### config.mk
export PLATFORM = ihp-sg13g2
export DESIGN_NAME = mul_seq_arbiter
export DESIGN_NICKNAME = d
export VERILOG_FILES = /design/src/rtl/mul_seq_arbiter.sv
export SDC_FILE = /design/constraint.sdc
export NUM_CORES = 1
export LEC_CHECK = 0
export BUFFER_PORTS_ARGS = -buffer_cell sg13g2_buf_2
export CORE_ASPECT_RATIO = 0.6
export CORE_MARGIN = 24
export CORE_UTILIZATION = 50
export CTS_BUF_LIST = sg13g2_buf_4
export DETAILED_ROUTE_END_ITERATION = 16
export GPL_TIMING_DRIVEN = 0
export PLACE_DENSITY = 0.83
export SLEW_MARGIN = 20
export SYNTH_ARGS = -nofsm -noshare
export SYNTH_HDL_FRONTEND = slang
export SYNTH_SLANG_ARGS = --single-unit
### constraint.sdc
create_clock -name clk -period 3.2 [get_ports clk]
set_clock_uncertainty 0.15 [all_clocks]
set_input_delay 0.64 -clock clk [delete_from_list [all_inputs] [get_ports clk]]
set_output_delay 0.64 -clock clk [all_outputs]
set_load 0.005 [all_outputs]
### src/rtl/mul_seq_arbiter.sv
// Round-robin sequencer that shares one repeated-addition multiplier datapath
// among N_REQ requesters: captures the winner's operands, steps the datapath
// through load/add phases and returns the product with a one-cycle done pulse.
module mul_seq_arbiter #(
   parameter int unsigned N_REQ = 2,
   parameter int unsigned WIDTH = 16
) (
   input  logic                     clk,
   input  logic                     rst_n,
   input  logic [N_REQ-1:0]         req,
   input  logic [N_REQ*WIDTH-1:0]   a_in,
   input  logic [N_REQ*WIDTH-1:0]   b_in,
   output logic [N_REQ-1:0]         grant,
   output logic [N_REQ-1:0]         done,
   output logic [WIDTH-1:0]         result,
   output logic [WIDTH-1:0]         data_in,
   output logic                     LdA,
   output logic                     LdB,
   output logic                     LdP,
   output logic                     clrP,
   output logic                     decB,
   input  logic                     eqz,
   input  logic [WIDTH-1:0]         prod
);

   localparam int unsigned IDX_W = (N_REQ > 1) ? $clog2(N_REQ) : 1;

   typedef enum logic [1:0] {
      IDLE  = 2'd0,
      LOADA = 2'd1,
      LOADB = 2'd2,
      ADD   = 2'd3
   } state_t;

   state_t              state;
   state_t              state_nxt;
   logic [IDX_W-1:0]    ptr;
   logic [IDX_W-1:0]    owner;
   logic [IDX_W-1:0]    win_idx;
   logic                win_vld;
   logic [WIDTH-1:0]    op_a;
   logic [WIDTH-1:0]    op_b;
   logic [WIDTH-1:0]    a_sl [N_REQ];
   logic [WIDTH-1:0]    b_sl [N_REQ];

   // (base + off) mod N_REQ, valid for off < N_REQ
   function automatic logic [IDX_W-1:0] wrap_idx(input logic [IDX_W-1:0] base,
                                                  input int unsigned      off);
      int unsigned s;
      s = 32'(base) + off;
      if (s >= N_REQ) begin
         s = s - N_REQ;
      end
      return IDX_W'(s);
   endfunction

   // Split the flat operand buses into per-requester slices
   for (genvar g = 0; g < N_REQ; g++) begin : g_slice
      assign a_sl[g] = a_in[g*WIDTH +: WIDTH];
      assign b_sl[g] = b_in[g*WIDTH +: WIDTH];
   end

   // Round-robin pick: first active request at or above the pointer, with wrap
   always_comb begin
      win_vld = 1'b0;
      win_idx = '0;
      for (int unsigned k = 0; k < N_REQ; k++) begin
         if (!win_vld && req[wrap_idx(ptr, k)]) begin
            win_vld = 1'b1;
            win_idx = wrap_idx(ptr, k);
         end
      end
   end

   // State register
   always_ff @(posedge clk or negedge rst_n) begin
      if (!rst_n) begin
         state <= IDLE;
      end else begin
         state <= state_nxt;
      end
   end

   // Next state and datapath strobes decoded from the current state (+eqz in ADD)
   always_comb begin
      state_nxt = state;
      data_in   = '0;
      LdA       = 1'b0;
      LdB       = 1'b0;
      LdP       = 1'b0;
      clrP      = 1'b0;
      decB      = 1'b0;
      case (state)
         IDLE: begin
            if (win_vld) begin
               state_nxt = LOADA;
            end
         end
         LOADA: begin
            data_in   = op_a;
            LdA       = 1'b1;
            state_nxt = LOADB;
         end
         LOADB: begin
            data_in   = op_b;
            LdB       = 1'b1;
            clrP      = 1'b1;
            state_nxt = ADD;
         end
         ADD: begin
            if (!eqz) begin
               LdP  = 1'b1;
               decB = 1'b1;
            end else begin
               state_nxt = IDLE;
            end
         end
         default: state_nxt = IDLE;
      endcase
   end

   // Grant/operand capture on acceptance; result, done pulse and pointer advance on completion
   always_ff @(posedge clk or negedge rst_n) begin
      if (!rst_n) begin
         grant  <= '0;
         done   <= '0;
         result <= '0;
         ptr    <= '0;
         owner  <= '0;
         op_a   <= '0;
         op_b   <= '0;
      end else begin
         done <= '0;
         if (state == IDLE && win_vld) begin
            grant <= N_REQ'(1) << win_idx;
            owner <= win_idx;
            op_a  <= a_sl[win_idx];
            op_b  <= b_sl[win_idx];
         end
         if (state == ADD && eqz) begin
            result <= prod;
            done   <= grant;
            grant  <= '0;
            ptr    <= wrap_idx(owner, 1);
         end
      end
   end

endmodule

### Word level (Yosys, flattened, before mapping)

Index checks and enable logic that the tools add are counted.

* word-level logic and storage cells: 61
* bits of input ports: 85
* register bits after elaboration: 56
* output and inout port bits: 41

* bitwise logic cells: 1
* muxes and demuxes: 28
* magnitude comparators: 6
* equality and inequality tests: 5
* reduce and logical (&&, ||, !) cells: 7
* $add $sub $neg: 5
* shift operators: 1

Operators by type and width (number)
* $mux W16: 6
* $pmux W16 S2: 1
* $mux W1: 15
* $mux W2: 5
* $pmux W2 S4: 1
* $ge A2 B2 Y1 const B: 3
* $add A1 B1 Y2 const B: 2
* $eq A2 B2 Y1 const B: 2
* $lt A1 B2 Y1 const B: 2
* $ne A2 B2 Y1 const B: 2
* $logic_and A1 B1 Y1: 3
* $sub A1 B1 Y1 const B: 3
* $eq A2 B1 Y1 const B: 1
* $ge A1 B2 Y1 const B: 1
* $logic_not A2 Y1: 1
* $not A1 Y2: 1
* $reduce_and A2 Y1: 1
* $reduce_bool A2 Y1: 1
* $shl A1 B1 Y2 const A: 1
* $logic_not A1 Y1: 1

### Depth between registers and ports, before layout

Gate-level depths: netlist of run 1.

* depth in word-level cells: 12
* gate-level depth with buffers: 6
* mapped depth without buffers: 3

### Worst setup path after synthesis of run 1

Ideal clock, no wire load.

* path kind: input to output
* start point: input port eqz
* end point: output port decB
* required time: 2.410 ns
* cell stages on the path: 2
* slack: 1.561 ns
* path buffers: 1
* arrival: 0.849 ns
* cell sequence: nor3_1 > buf_1

* cells in the longest elaborated chain, start to end: 2

Ends and longest elaborated chain
* from (decl): line 22 `input logic eqz,`
* $mux W1: line 111 `if (!eqz) begin`
* $mux W1: line 93 `case (state)`
* to (decl): line 21 `output logic decB,`

No other way between the ends.

### Worst setup path in the final report of run 1

* start point: register state[1]
* end point: output port data_in[1]

* cells in the longest elaborated chain, start to end: 2

Ends and longest elaborated chain
* from (decl): line 35 `state_t state;`
* from (signal assigned): line 80 `state <= state_nxt;`
* $eq A2 B2 Y1 / $eq A2 B1 Y1 (equally long branches): line 93
* $pmux W16 S2 (*): line 93
* to (decl): line 16 `output logic [WIDTH-1:0] data_in,`

Mark *: on every way between the ends. The rest lies on a longest branch, timed or not.

==> flow_summary_export.csv, run 1 <==
group,metric,value,unit
logic_synthesis,syn_inst,333,
routing,drt_first_pass_iters,4,
floorplan,start_util,52.5,%
sta,hold_viol,0,
sta,max_slew_margin,88.4,%
logic_synthesis,synth_area_leader_cell,"dfrbpq_1",
power_and_ir_drop,p_leak,277,nW
clock_tree,clk_pin_slew,50,ps
clock_tree,cts_tree,"built",
layout,multi_input_area,0.00213,mm2
placed_design,io_buffers,124,
layout,final_cell_mix,"buf_2 (139), dfrbpq_1 (56), inv_1 (52)",
setup_path,endpoint_kind,"output port",
routing,postRouteAntennaNets,0,
sta,fin_crit,2350,ps
placed_design,preCtsSetupSlack,1140,ps
power_and_ir_drop,power,2.80,mW
sta,rsz0062_at_grt,"false",
setup_path,crit_type,"flip-flop to output port",
sta,fin_crit_sh,73.4,%
grt,use_metal4,0.307,%
floorplan,fp.dieW,187,um
grt,grt_usage,8.99,%
grt,grt_pass1_vias,3382,
routing,drtIter0Drc,219,
floorplan,taps,0,
clock_tree,postCtsSetupBuffers,0,
logic_synthesis,synth_nets,418,
sta,hold_slack,137,ps
clock_tree,clockBufferDepth,2,
floorplan,io_pins,126,
layout,fin_nets,594,
routing,drc,0,
clock_tree,cts_sinks,56,
logic_synthesis,synth_cell_type_count,27,
logic_synthesis,avgSynthCellArea,17.3,um2
placed_design,hpwl,13800,um
job,max-cap-violations,0,
layout,antenna_cells,0,
clock_tree,hold_buffers,0,
routing,wl_per_cell,32.5,um
clock_tree,h-tree-depth,3,
placed_design,place.gp.congestion,0.571,
layout,regArea,0.00274,mm2
sta,setup_viol,0,
layout,drive_above_1_share,33.5,%
clock_tree,clock_latency,240,ps
power_and_ir_drop,p_switching,772,uW
grt,grt_busiest_layer,"Metal2",
hold_path,hp-class,"flip-flop to flip-flop",
layout,area_delta_synth_final,26.9,%
logic_synthesis,yosys-top-cells-area,"dfrbpq_1 (48%), a22oi_1 (9.0%), a221oi_1 (8.3%)",
floorplan,die_h,131,um
clock_tree,numCtsBuffers,9,
setup_path,rrSetupSlack,1400,ps
power_and_ir_drop,power_frac_clock,8.8,%
sta,drv_slew,0,
sta,finalWorstSetupSlack,852,ps
logic_synthesis,yosysWarnings,1,
layout,final_core_util,66.7,%
power_and_ir_drop,peakVddDrop,0.00386,V
floorplan,num_rows,21,
grt,grtUsagemetal3,15.5,%
power_and_ir_drop,combPwrFrac,37.1,%
logic_synthesis,ys_seq_area_share,47.6,%
routing,num_vias,3115,
clock_tree,cts_resized,0,
layout,nFillCells,559,
power_and_ir_drop,pwr_density_cell,383,mW/mm2
grt,overflow,0,
logic_synthesis,syn_area,0.00577,mm2
grt,grt_max_degree,9,
grt,antenna_found_initial,0,
setup_path,crit_arrival,1560,ps
sta,tns,0,ps
setup_path,worst_ep_required_time,2410,ps
logic_synthesis,ys_ff_latch,56,
layout,final_common_cell,"buf_2",
floorplan,die-area,0.0245,mm2
grt,grt.metal2_usage,20.7,%
setup_path,path_max_fanout,8,
sta,fmax,0.426,GHz
setup_path,start_kind,"flip-flop",
sta,tightest_slew,290,ps
routing,routed_via_density,6.14,
power_and_ir_drop,p_int,2.03,mW
grt,grt_first_pass_wirelength,24400,um
floorplan,core_area,0.0110,mm2
power_and_ir_drop,swShare,27.6,%
sta,drv_fanout,0,
clock_tree,root_buffer,"buf_4",
logic_synthesis,synth_flop_cell,"dfrbpq_1",
run_status,outcome,"finished, final reports clean",
routing,wl,16500,um
logic_synthesis,netlist.area_leader.share,47.6,%
power_and_ir_drop,p_seq_share,54.1,%
==> power groups by stage <==
stage / combinational (mW) / clock, mW / sequential [mW]
final: 1.04 / 0.247 / 1.52
after global routing: 1.13 / 0.276 / 1.54
after CTS: 1.03 / 0.252 / 1.52
after detailed placement: 1.03 / 0 / 1.53
after global placement: 0.963 / 0 / 1.52
after floorplan: 0.600 / 0 / 1.48
==> flip-flops by register name, indices dropped and copies added, names as in the netlist <==
signal and count:
op_a 16, result 16, state 2, grant 2, done 2, owner 1, op_b 16, ptr 1
==> layer usage <==
metal	share of wire, %	routed length (um)	vias to the layer above
Metal5	0	0	-
Metal4	3.7	603	0
Metal2	48	7910	1420
Metal1	-	-	1584
Metal3	48	7960	111
==> critical path: stages (launching register included) <==
cell and delay, ps:
dfrbpq_1 230, buf_16 90, buf_1 160, nor2b_2 300, buf_8 140, buf_1 170
a22oi_1 100, inv_1 50, buf_2 80
==> worst paths after layout <==
path | start | to | depth (start not counted)
worst max-delay path | state[1] | data_in[1] | 8
worst min-delay path | grant[0] | done[0] | 1
worst max register to register | state[1] | result[12] | 8
worst min register to register | grant[0] | done[0] | 1
max in group asynchronous | rst_n | grant[0] | 4
min in group asynchronous | rst_n | state[1] | 2
==> area by class of cell <==
type | instances | share of cell area, %
Multi-Input combinational cell | 188 | 29.1
Timing Repair Buffer | 165 | 19.4
Buffer | 36 | 8.25
Sequential cell | 56 | 37.5
Clock buffer | 9 | 1.78
Inverter | 53 | 3.97
==> cells by family after synthesis <==
logic type / Yosys count / share of synthesized area (%)
AOI/OAI and AO/OA: 119 / 23.4
buffers and inverters: 89 / 15.5
and+or+nand+nor: 53 / 8.47
muxes: 16 / 5.04
DFF: 56 / 47.6
==> Yosys cell counts (all sizes together) (2+ instances only) <==
cell     n
inv     53
nor2     3
dfrbpq  56
mux2    16
buf     36
and2    34
nand2    4
o21ai   35
or2      2
nor3     3
a21oi    2
nor2b    3
a22oi   48
a221oi  33
nand3    2
==> metrics by stage <==
step,std cells,cell area [um2]
after global placement,457,6890
final,507,7320
after global routing,507,7320
after floorplan,333,5770
after detailed placement,498,7190
after CTS,507,7320
Note: power is estimated with default switching activity, not from simulation.
==> inputs of run 2 (changes only) <==
- CORE_UTILIZATION: 50 -> 47
- PLACE_DENSITY: 0.83 -> 0.82
- clock period: 3.2 -> 1.9 ns (I/O delays scaled with it)
==> flow_summary_export.csv, run 2 (synthesis results as in run 1) <==
group,metric,value,unit
layout,final_cell_mix,"buf_2 (141), dfrbpq_1 (56), inv_1 (52)",
sta,drv_fanout,0,
routing,num_vias,3095,
clock_tree,cts_tree,"built",
setup_path,crit_arrival,1250,ps
routing,drtIter0Drc,248,
sta,finalWorstSetupSlack,116,ps
grt,grt_usage,8.71,%
layout,multi_input_area,0.00213,mm2
hold_path,hp-class,"flip-flop to flip-flop",
grt,antenna_found_initial,0,
job,max-cap-violations,0,
power_and_ir_drop,power_frac_clock,8.8,%
layout,fin_nets,595,
power_and_ir_drop,pwr_density_cell,645,mW/mm2
routing,wl_per_cell,33.0,um
placed_design,io_buffers,124,
routing,drc,0,
setup_path,endpoint_kind,"output port",
hold_path,worstHoldStart,"owner",
floorplan,taps,0,
layout,nFillCells,624,
placed_design,preCtsSetupSlack,87.8,ps
sta,fmax,0.561,GHz
grt,grt_max_degree,9,
setup_path,worst_ep_required_time,1370,ps
routing,postRouteAntennaNets,0,
clock_tree,clockBufferDepth,2,
setup_path,reg2reg_depth,8,
clock_tree,root_buffer,"buf_4",
power_and_ir_drop,peakVddDrop,0.00441,V
sta,tns,0,ps
floorplan,core_area,0.0119,mm2
power_and_ir_drop,p_leak,334,nW
grt,overflow,0,
setup_path,crit_type,"flip-flop to output port",
clock_tree,cts_sinks,56,
clock_tree,h-tree-depth,3,
layout,final_common_cell,"buf_2",
routing,wl,16800,um
routing,drt_first_pass_iters,4,
power_and_ir_drop,p_seq_share,53.6,%
setup_path,start_kind,"flip-flop",
clock_tree,hold_buffers,0,
floorplan,die_h,134,um
sta,max_slew_margin,89.4,%
sta,rsz0062_at_grt,"false",
sta,fin_crit,1780,ps
floorplan,die-area,0.0256,mm2
floorplan,num_rows,22,
grt,grt_first_pass_wirelength,24600,um
layout,largestRegisters,"op_a (16), op_b (16), result (16)",
clock_tree,numCtsBuffers,9,
run_status,outcome,"finished, final reports clean",
hold_path,holdPathStages,1,
power_and_ir_drop,p_int,3.43,mW
floorplan,io_pins,126,
power_and_ir_drop,swShare,27.5,%
sta,drv_slew,0,
clock_tree,clk_pin_slew,50,ps
power_and_ir_drop,combPwrFrac,37.6,%
placed_design,place.gp.congestion,0.576,
setup_path,r2r_start,"state[1]",
setup_path,r2r-end,"result[11]",
layout,antenna_cells,0,
setup_path,path_max_fanout,8,
power_and_ir_drop,p_switching,1.30,mW
routing,routed_via_density,6.09,
floorplan,start_util,48.6,%
sta,fin_crit_sh,93.9,%
layout,regArea,0.00274,mm2
sta,setup_viol,0,
clock_tree,clock_latency,240,ps
layout,area_delta_synth_final,27.2,%
layout,drive_above_1_share,34.1,%
sta,tightest_slew,266,ps
grt,grt_pass1_vias,3332,
placed_design,hpwl,14300,um
hold_path,min_to,"ptr",
setup_path,rrSetupSlack,190,ps
sta,hold_viol,0,
floorplan,fp.dieW,191,um
-- run 2: cell types whose count changed in the layout (fill, tap and decap cells not counted), sizes merged --
cell | previous run | this run
buf | 210 | 211
-- run 2: area by class of cell --
cell class                      instances  share of cell area [%]
Buffer                                 36                    8.23
Timing Repair Buffer                  166                    19.6
Multi-Input combinational cell        188                    29.0
Clock buffer                            9                    1.78
Sequential cell                        56                    37.4
Inverter                               53                    3.96
-- run 2: power by group through the flow --
stage,combinational [mW],sequential [mW],clock (mW)
after detailed placement,1.75,2.56,0
final,1.78,2.54,0.415
after global routing,1.95,2.58,0.461
after global placement,1.62,2.54,0
after floorplan,1.01,2.49,0
after CTS,1.77,2.54,0.422
-- run 2: critical path, cell delays in order (launching register included) --
cell      delay [ps]
dfrbpq_1         220
buf_16            90
buf_2            110
nor2b_2          160
buf_8            110
buf_4            120
a22oi_1           90
inv_1             50
buf_2             80
-- run 2: worst max-delay path by stage --
stage              from         end  cells after the start
2_1_floorplan  state[0]  data_in[0]                      4
3_3_place_gp      rst_n    op_a[11]                      1
3_5_place_dp   state[1]  data_in[7]                      8
4_1_cts        state[1]  data_in[7]                      8
5_1_grt        state[1]  data_in[7]                      8
6_report       state[1]  data_in[7]                      8
-- run 2: layer usage --
layer	part of all wire, %	vias to the layer above	wire length (um)	global-route usage (%)
Metal1	-	1584	-	-
Metal2	46	1423	7760	19.6
Metal3	51	88	8530	15.6
Metal4	2.8	0	464	0.0178
Metal5	0	-	0	0
-- run 2: metrics by stage --
step	util (%)	area (um2)	cells	hold slack (ps)	power, mW
floorplan	-	5770	333	107	3.50
global placement	58.1	6890	457	117	4.15
detailed placement	60.6	7180	497	135	4.31
CTS	61.8	7330	508	141	4.73
global route	61.9	7340	508	142	4.99
finish	61.9	7340	508	139	4.74
-- run 2: repair_timing --
| action | 4_1_cts | 5_1_grt |
|---|---|---|
| setup buffers | 2 | 0 |
| gates resized for setup | 1 | 3 |
| setup endpoints to repair | 8 | 10 |
==> inputs of run 3 (changes only) <==
- REMOVE_ABC_BUFFERS: unset -> 1
==> flow_summary_export.csv, run 3 (synthesis results as in run 1) <==
group,metric,value,unit
layout,antenna_cells,0,
sta,max_slew_margin,90.5,%
layout,multi_input_area,0.00213,mm2
setup_path,endpoint_kind,"flip-flop",
clock_tree,clock_latency,230,ps
power_and_ir_drop,power_frac_clock,9.2,%
routing,dr_wl_metal4,592,um
grt,antenna_found_initial,0,
placed_design,io_buffers,125,
power_and_ir_drop,p_seq_share,56.5,%
sta,fin_crit,1820,ps
power_and_ir_drop,combPwrFrac,34.3,%
clock_tree,cts_sinks,56,
placed_design,hpwl,13100,um
sta,drv_slew,0,
setup_path,crit_arrival,1770,ps
power_and_ir_drop,peakVddDrop,0.00920,V
sta,fmax,0.550,GHz
floorplan,fp.dieW,191,um
floorplan,die_h,134,um
power_and_ir_drop,pwr_density_cell,649,mW/mm2
routing,drt-metal2-wl,8020,um
routing,routed_via_density,6.14,
routing,drt_first_pass_iters,4,
setup_path,reg2reg_depth,7,
layout,nFillCells,659,
setup_path,worst_ep_required_time,1850,ps
routing,drtIter0Drc,215,
setup_path,path_cells,"buf_2 -> buf_1 -> buf_2 -> buf_1 -> or2_2 -> nand2_2 -> buf_1 -> buf_1 -> buf_2 -> a22oi_1",
routing,num_vias,3014,
placed_design,place.gp.congestion,0.586,
power_and_ir_drop,p_switching,1.24,mW
grt,grt_usage,8.30,%
placed_design,placed_cells,482,
sta,hold_slack,138,ps
hold_path,hp-class,"flip-flop to flip-flop",
hold_path,holdPathStages,1,
clock_tree,clk_pin_slew,50,ps
clock_tree,cts_tree,"built",
setup_path,worstPathBufferInverterCount,7,
layout,drive_above_1_share,29.7,%
sta,hold_viol,0,
power_and_ir_drop,p_int,3.22,mW
layout,fin_nets,578,
layout,final_cell_mix,"buf_2 (131), dfrbpq_1 (56), buf_1 (54)",
setup_path,start_kind,"input pin",
routing,wl_per_cell,32.6,um
sta,rsz0062_at_grt,"false",
floorplan,num_rows,22,
sta,finalWorstSetupSlack,80.5,ps
clock_tree,numCtsBuffers,9,
setup_path,slowest_stage,"buf_1",
sta,setup_viol,0,
setup_path,path_depth,10,
clock_tree,h-tree-depth,3,
layout,finalNonFillerCells,491,
grt,overflow,0,
floorplan,start_util,48.6,%
routing,wl,16000,um
setup_path,path_max_fanout,8,
sta,tightest_slew,239,ps
layout,regArea,0.00274,mm2
floorplan,io_pins,126,
grt,grt_pass1_vias,3203,
sta,tns,0,ps
run_status,outcome,"finished, final reports clean",
setup_path,crit_family,"buffers and inverters",
floorplan,die-area,0.0256,mm2
layout,final_common_cell,"buf_2",
routing,wl_metal3,7380,um
layout,largestRegisters,"op_a (16), op_b (16), result (16)",
setup_path,cpPeakStageDelay,230,ps
setup_path,cpMostUsedCell,"buf_1",
clock_tree,hold_buffers,0,
sta,drv_fanout,0,
layout,area_delta_synth_final,19.2,%
setup_path,crit_type,"input pin to flip-flop",
routing,postRouteAntennaNets,0,
placed_design,preCtsSetupSlack,-248,ps
power_and_ir_drop,swShare,27.8,%
grt,grt_max_degree,9,
power_and_ir_drop,p_leak,351,nW
grt,grt_first_pass_wirelength,23600,um
sta,fin_crit_sh,95.8,%
floorplan,core_area,0.0119,mm2
clock_tree,root_buffer,"buf_4",
floorplan,taps,0,
job,max-cap-violations,0,
clock_tree,clockBufferDepth,2,
routing,drc,0,
==> run 3: cell count changes in the layout (fill, tap and decap cells not counted) <==
cell and change:
buf_1 +10, buf_2 -10, buf_4 -7, buf_16 -5, buf_8 -5
==> run 3: layout make-up <==
cell class	instances	area share, %
flip-flops and latches	56	39.9
multi-input cells	188	31.0
repair buffers	185	23.0
inverters	53	4.22
clock buffers	9	1.90
==> run 3: metal layers <==
metal / share of wire (%) / vias up / global-route usage, %
Metal5: 0 / - / 0
Metal4: 3.7 / 0 / 0
Metal3: 46 / 106 / 14.0
Metal2: 50 / 1355 / 19.9
Metal1: - / 1553 / -
==> run 3: path summary, 6_finish.rpt <==
path / slack [ps] / to / from
max: 80 / op_b[1] / req[1]
min: 140 / done[0] / grant[0]
max reg2reg: 380 / op_b[1] / state[1]
min reg2reg: 140 / done[0] / grant[0]
max in group asynchronous: 790 / op_b[1] / rst_n
min in group asynchronous: 450 / state[1] / rst_n
==> run 3: what timing repair did <==
item	CTS	global route
setup buffers	0	0
endpoints found under the hold margin	0	0
endpoints found under the setup margin	0	33
gates resized for setup	0	6
==> run 3: per-stage QoR <==
stage	power (mW)	utilization [%]	cell area, um2
final	4.46	58.0	6870
after global routing	4.71	58.0	6870
after CTS	4.48	57.9	6860
after detailed placement	4.06	56.8	6730
after global placement	3.89	53.1	6300
after floorplan	3.23	-	5160
==> run 3: power groups by stage <==
stage | clock network, mW | logic (mW) | registers, mW
finish | 0.412 | 1.53 | 2.52
global route | 0.464 | 1.70 | 2.55
CTS | 0.426 | 1.53 | 2.52
detailed placement | 0 | 1.52 | 2.54
global placement | 0 | 1.37 | 2.52
floorplan | 0 | 0.737 | 2.50
